### src/rtl/numbers_sched.sv
// Slot-value scheduler: round-robin write arbiter feeding four per-slot registers, and a
// band decoder that selects one register for the shared numbers renderer.
// Optional macro NUMBERS_FRAME_SYNC_EN: writes reach the display only at frame edges.
module numbers_sched #(
  parameter int Y_OFF  = 80,
  parameter int BAND_H = 24
) (
  input  logic        clk,
  input  logic        reset,
  input  logic [9:0]  x_px,
  input  logic [9:0]  y_px,
  input  logic [3:0]  req,
  input  logic [63:0] wdata,
  output logic [3:0]  ack,
  output logic [15:0] var_out,
  output logic [1:0]  slot,
  output logic        slot_valid,
  output logic [3:0]  updated
);

  logic [15:0] r_pending [4];
  logic [15:0] r_active  [4];
  logic [1:0]  r_ptr;
  logic [3:0]  r_ack;
  logic [3:0]  r_updated;
  logic [15:0] r_var_out;
  logic [1:0]  r_slot;
  logic        r_slot_valid;

  logic [15:0] w_wslice [4];
  logic [3:0]  w_rot;
  logic [1:0]  w_off;
  logic        w_grant_valid;
  logic [1:0]  w_grant_idx;
  logic [3:0]  w_grant_oh;
  logic [3:0]  w_in_band;
  logic        w_slot_valid;
  logic [1:0]  w_slot_idx;

  genvar gi;
  generate
    for (gi = 0; gi < 4; gi++) begin : g_slot
      localparam logic [10:0] LO = 11'(Y_OFF + gi * BAND_H);
      localparam logic [10:0] HI = 11'(Y_OFF + (gi + 1) * BAND_H);
      assign w_wslice[gi]  = wdata[16*gi +: 16];
      assign w_in_band[gi] = ({1'b0, y_px} >= LO) && ({1'b0, y_px} < HI);
    end
  endgenerate

  // Rotate requests so bit 0 is the requester at the pointer; first set bit wins.
  assign w_rot = 4'({req, req} >> r_ptr);

  always_comb begin
    w_grant_valid = |w_rot;
    w_off         = 2'd0;
    if (w_rot[0])      w_off = 2'd0;
    else if (w_rot[1]) w_off = 2'd1;
    else if (w_rot[2]) w_off = 2'd2;
    else if (w_rot[3]) w_off = 2'd3;
  end

  assign w_grant_idx = r_ptr + w_off;
  assign w_grant_oh  = w_grant_valid ? (4'b0001 << w_grant_idx) : 4'b0000;

  always_comb begin
    w_slot_idx = 2'd0;
    for (int i = 3; i >= 0; i--) begin
      if (w_in_band[i]) w_slot_idx = 2'(i);
    end
  end
  assign w_slot_valid = |w_in_band;

  always_ff @(posedge clk) begin
    if (reset) begin
      r_ptr        <= 2'd0;
      r_ack        <= 4'b0000;
      r_var_out    <= 16'h0000;
      r_slot       <= 2'd0;
      r_slot_valid <= 1'b0;
      for (int i = 0; i < 4; i++) r_pending[i] <= 16'h0000;
    end else begin
      r_ack <= w_grant_oh;
      if (w_grant_valid) begin
        r_pending[w_grant_idx] <= w_wslice[w_grant_idx];
        r_ptr                  <= w_grant_idx + 2'd1;
      end
      // Display path samples the active value as it stood before this edge.
      r_slot_valid <= w_slot_valid;
      r_slot       <= w_slot_valid ? w_slot_idx : 2'd0;
      r_var_out    <= w_slot_valid ? r_active[w_slot_idx] : 16'h0000;
    end
  end

`ifdef NUMBERS_FRAME_SYNC_EN
  logic [3:0] r_dirty;
  logic       r_fe_prev;
  logic       w_fe_cond;
  logic       w_frame_edge;
  logic       w_unused_x;

  assign w_fe_cond    = (x_px == 10'd0) && (y_px == 10'd0);
  assign w_frame_edge = w_fe_cond && !r_fe_prev;
  assign w_unused_x   = 1'b0;

  always_ff @(posedge clk) begin
    if (reset) begin
      r_dirty   <= 4'b0000;
      r_fe_prev <= 1'b0;
      r_updated <= 4'b0000;
      for (int i = 0; i < 4; i++) r_active[i] <= 16'h0000;
    end else begin
      r_fe_prev <= w_fe_cond;
      r_updated <= w_frame_edge ? r_dirty : 4'b0000;
      // A grant in the edge cycle survives the clear and waits for the next frame.
      r_dirty   <= (w_frame_edge ? 4'b0000 : r_dirty) | w_grant_oh;
      for (int i = 0; i < 4; i++) begin
        if (w_frame_edge && r_dirty[i]) r_active[i] <= r_pending[i];
      end
    end
  end
`else
  logic w_unused_x;
  assign w_unused_x = ^x_px;

  always_ff @(posedge clk) begin
    if (reset) begin
      r_updated <= 4'b0000;
      for (int i = 0; i < 4; i++) r_active[i] <= 16'h0000;
    end else begin
      r_updated <= w_grant_oh;
      if (w_grant_valid) r_active[w_grant_idx] <= w_wslice[w_grant_idx];
    end
  end
`endif

  assign ack        = r_ack;
  assign updated    = r_updated;
  assign var_out    = r_var_out;
  assign slot       = r_slot;
  assign slot_valid = r_slot_valid;

endmodule

### config.mk
export PLATFORM = asap7
export DESIGN_NAME = numbers_sched
export DESIGN_NICKNAME = d
export VERILOG_FILES = /design/src/rtl/numbers_sched.sv
export SDC_FILE = /design/constraint.sdc
export NUM_CORES = 1
export LEC_CHECK = 0
export BUFFER_PORTS_ARGS = -buffer_cell BUFx2_ASAP7_75t_R
export CORE_MARGIN = 1.5
export CORE_UTILIZATION = 50
export CORNER = BC
export CTS_CLUSTER_SIZE = 10
export DETAILED_ROUTE_END_ITERATION = 12
export HOLD_SLACK_MARGIN = 5.0
export PLACE_DENSITY_LB_ADDON = 0.25
export SETUP_SLACK_MARGIN = 20.0
export SLEW_MARGIN = 20
export SYNTH_ARGS = -nofsm -noshare
export SYNTH_HDL_FRONTEND = slang
export SYNTH_SLANG_ARGS = --single-unit
### constraint.sdc
# times in ps, capacitances in fF
create_clock -name clk -period 310 [get_ports clk]
set_clock_uncertainty 20 [all_clocks]
set_input_delay 15.5 -clock clk [delete_from_list [all_inputs] [get_ports clk]]
set_output_delay 15.5 -clock clk [all_outputs]
set_load 5 [all_outputs]
# == After elaboration in Yosys (flattened, before gate mapping) ==
# Memories as Yosys holds them, arrays and structs flattened. A register that Yosys moved wholly into a read port is not among the register bits.
# Index checks and enable logic that the tools add are counted.
# word_totals
wordCells,49
n_memories,1
mem_bits_rw,64
reg_bits,9
# memory_table
memory,depth,word_bits,read_ports,rd_clocked_by_memory_dff,write_ports,line_no,rtl
r_active,4,16,1,1,4,22,logic [15:0] r_active [4];
# classes
muxes,19
order_cmp,9
shifts,2
addsub,2
reduce_logical,9
bitwise,3
# op_table
op,n
$mux 16,3
$bmux 16 s2,1
$lt 10x8->1 const B,3
$ge 10x7->1 const B,2
$ge 10x8->1 const B,2
$mux 2,9
$reduce_or 16->1,1
$lt 10x7->1 const B,1
$reduce_or 4->1,2
$shr 8x2->4,1
$mux 1,6
$logic_and 1x1->1,4
$reduce_or 2->1,2
$shl 1x2->4 const A,1
$ge 3x3->1 const B,1
$not 2->3,1
$add 2x1->2 const B,1
$add 2x2->2,1
$not 1->1,2

# == Depth between registers and ports, before layout ==
# logic_depth
depth_word,11
mapped_depth,9

# == Worst setup path before layout ==
# OpenSTA, ideal clock, no wires.
# synth_path
kind,flip-flop to flip-flop
start,register r_ptr[1]
end,memory r_active[2][0]
setup_time_ps,15.4
t_arrival_ps,186.5
required_ps,274.6
path_stages_with_launch,9
slack_ps,88.1
n_path_buf,2
path_cell_list,DFFHQNx1 > BUFx3 > OR2x2 > OA222x2 > NAND2x2 > NAND2x2 > OA21x2 > BUFx3 > AO32x1
# synth_lines
item,line_no,rtl
"start, declared",23,logic [1:0] r_ptr;
"start signal, assigned",85,r_ptr <= w_grant_idx + 2'd1;
"end, declared",22,

==> results.cfg <==
[status]
status = finished clean

[final_layout]
seq_area_um2 = 26.0
nFillCells = 551
layout-drive-gt1-share_pct = 55.4
area_growth_pct = 41.7
nets = 863
multiInputGateArea_um2 = 26.2
diodes = 0

[route]
dr.pass1.iters = 4
wl_mm = 1.58
drc = 0
via_per_inst = 6.47
drt_iter0_drc = 155
wl_m3_um = 823
wl_m4_um = 175
antenna_left = 0
drt-m2-wl_um = 491
wl_per_cell_um = 1.84
vias = 5549

[die]
initial_core_util_pct = 50.8
die_w_um = 13.9
core_area_um2 = 118
die-area_um2 = 194
ios = 117
rows = 40
chipHeight_um = 13.9

[critical_path]
startpoint_type = flip-flop
endpoint_kind = flip-flop
crit_required_ps = 331
slowest_stage = DFFHQNx1
crit_fanout = 15
r2r_cells = 8
r2r_slack_ps = 43
crit_arrival_ps = 287
slowest_delay_ps = 58
timing.rr.end = r_active[0][8]$_SDFFCE_PN0P_
path_class = flip-flop to flip-flop
crit-reg2reg-launch = r_ptr[1]$_SDFFE_PP0P_
cp_common_cell = AOI21x1
path_cells = AOI21x1 > OR3x1 > BUFx2 > NAND2x2 > AOI21x1 > AOI21x1 > AO32x1 > BUFx2

[clocking]
root_buffer = BUFx4
htree_num_levels = 3
cts.clk_slew.worst_paths_ps = 20
cts_made_buffers = 9
cts_buffer_depth = 2
clkSinkCount = 89
cts_setup_buffers = 0
cts_tree = done
clock_latency_ps = 48

[sta]
max_freq_mhz = 3750
setup_viol = 0
max_slew_margin_pct = 69.5
worstMarginPinSlew_ps = 97.5
drv_slew = 0
finalSetupTns_ps = 0
holdWs_ps = 5.38
timing.final.hold_violations = 0
fin_ws_ps = 43.3
timing.final.crit_share_pct = 86.0
fin_crit_ps = 267
rsz0062_at_grt = no

[global_route]
grt_max_degree = 34
top_usage_layer = M3
grt_remaining_overflow = 0
grt_pass1_vias = 5034
use_m4_pct = 2.76
grt_pass1_wl_mm = 2.26
grtUsageTotal_pct = 8.93
m3_usage_pct = 19.5
use_m2_pct = 17.8

[worst_hold_path]
hp-start = wdata[59]
hold_path.class = input pin to flip-flop
whs_endpoint = r_active[3][11]$_DFFE_PP_
hold_depth = 5

[yosys]
yosys.cell_types.count = 27
ys_ff_latch = 89
seq_area_frac_synth_pct = 43.4
async_flop_share_pct = 0
syn_nets = 566
synthFlopType = DFFHQNx1
yosys-top-cells-count = 94 x INVx1, 89 x DFFHQNx1, 49 x OA211x2
synth_top_area_share_pct = 43.4
yosysMostFrequentCell = INVx1
synth_area_leaders = DFFHQNx1 43%, OA211x2 9.6%, AO32x1 9.2%
synth_top_cell_by_area = DFFHQNx1
syn-mean-instance-area_um2 = 0.126
syn_area_um2 = 59.8
synthCells = 476
yosysWarnings = 1

[place]
dpl.hpwl_um = 985
io_buffers = 103
pre_cts_ws_ps = 53.4
gp_congestion = 0.531

[flow_run]
cap_violations = 0

[power]
peakVddDrop_uv = 7020
p_leak_nw = 51.4
power_density_mw_per_mm2 = 13500
-- kinds of logic (layout without fill, tap and decap cells) --
kind of cell / after synthesis / after routing / share of synthesized area, %
flops: 89 / 89 / 43.4
simple gates: 95 / 95 / 14.4
compound gates: 154 / 154 / 29.4
buf+inv: 138 / 440 / 12.9
-- layout make-up --
class,count,area share [%]
Sequential cell,89,30.6
Tap cell,80,2.75
Clock buffer,14,2.10
Inverter,94,4.85
Clock inverter,2,0.224
Multi-Input combinational cell,249,30.9
Timing Repair Buffer,330,28.6
-- placed cells by master (no fill, tap or decap), drive strengths merged --
cell type	count
AND2	9
AND3	18
AO21	16
AO22	4
AO221	2
AO31	1
AO32	47
AOI21	9
AOI22	2
BUF	344
DFFHQN	89
INV	96
NAND2	36
NAND3	1
NOR2	5
OA21	20
OA211	49
OA222	1
OAI21	3
OR2	3
OR3	20
OR4	3
-- per-stage QoR --
step,instance area (um^2),power [mW],util [%],std cells
finish,84.7,1.15,71.9,858
global route,84.7,1.17,71.9,858
CTS,78.5,1.11,66.7,773
detailed placement,67.0,0.780,56.9,626
global placement,67.0,0.777,56.9,626
floorplan,59.8,0.739,-,476
-- worst max-delay path: cells and delay by family (launching register included) --
family	cells	cell delay, ps
compound gates	4	102
flops	1	58
simple gates	2	40
buf+inv	2	32
-- worst max path at each step --
stage / from / endpoint / slack [ps] / cells past startpoint
after floorplan: r_ptr[1]$_SDFFE_PP0P_ / r_active[2][0]$_SDFFCE_PN0P_ / 88 / 8
after global placement: r_ptr[1]$_SDFFE_PP0P_ / r_active[3][2]$_DFFE_PP_ / 57 / 6
after detailed placement: r_ptr[1]$_SDFFE_PP0P_ / r_active[3][5]$_DFFE_PP_ / 53 / 6
after CTS: r_ptr[1]$_SDFFE_PP0P_ / r_active[0][4]$_SDFFCE_PN0P_ / 48 / 9
after global routing: r_ptr[1]$_SDFFE_PP0P_ / r_active[3][5]$_DFFE_PP_ / 38 / 7
final: r_ptr[1]$_SDFFE_PP0P_ / r_active[0][8]$_SDFFCE_PN0P_ / 43 / 8
-- power breakdown --
part	switching, mW	internal [mW]
clock	0.152	0.144
sequential	0.0232	0.496
combinational	0.154	0.176
total	0.329	0.817
-- sequential cells by signal (all words and copies together), names as in the netlist --
| register | flops |
|---|---|
| ack | 4 |
| r_active | 64 |
| r_ptr | 2 |
| slot | 2 |
| slot_valid | 1 |
| var_out | 16 |
-- repair_timing --
action	CTS	global route
hold buffers	131	85
gates resized for setup	0	0
endpoints found under the setup margin	0	0
endpoints found under the hold margin	83	56
-- metal layers --
metal | vias to the layer above | share of wire (%)
M1 | 2243 | -
M7 | - | 0
M5 | 0 | 5.6
M6 | 0 | 0
M4 | 86 | 11
M3 | 388 | 52
M2 | 2832 | 31
(Power assumes the default switching activity.)
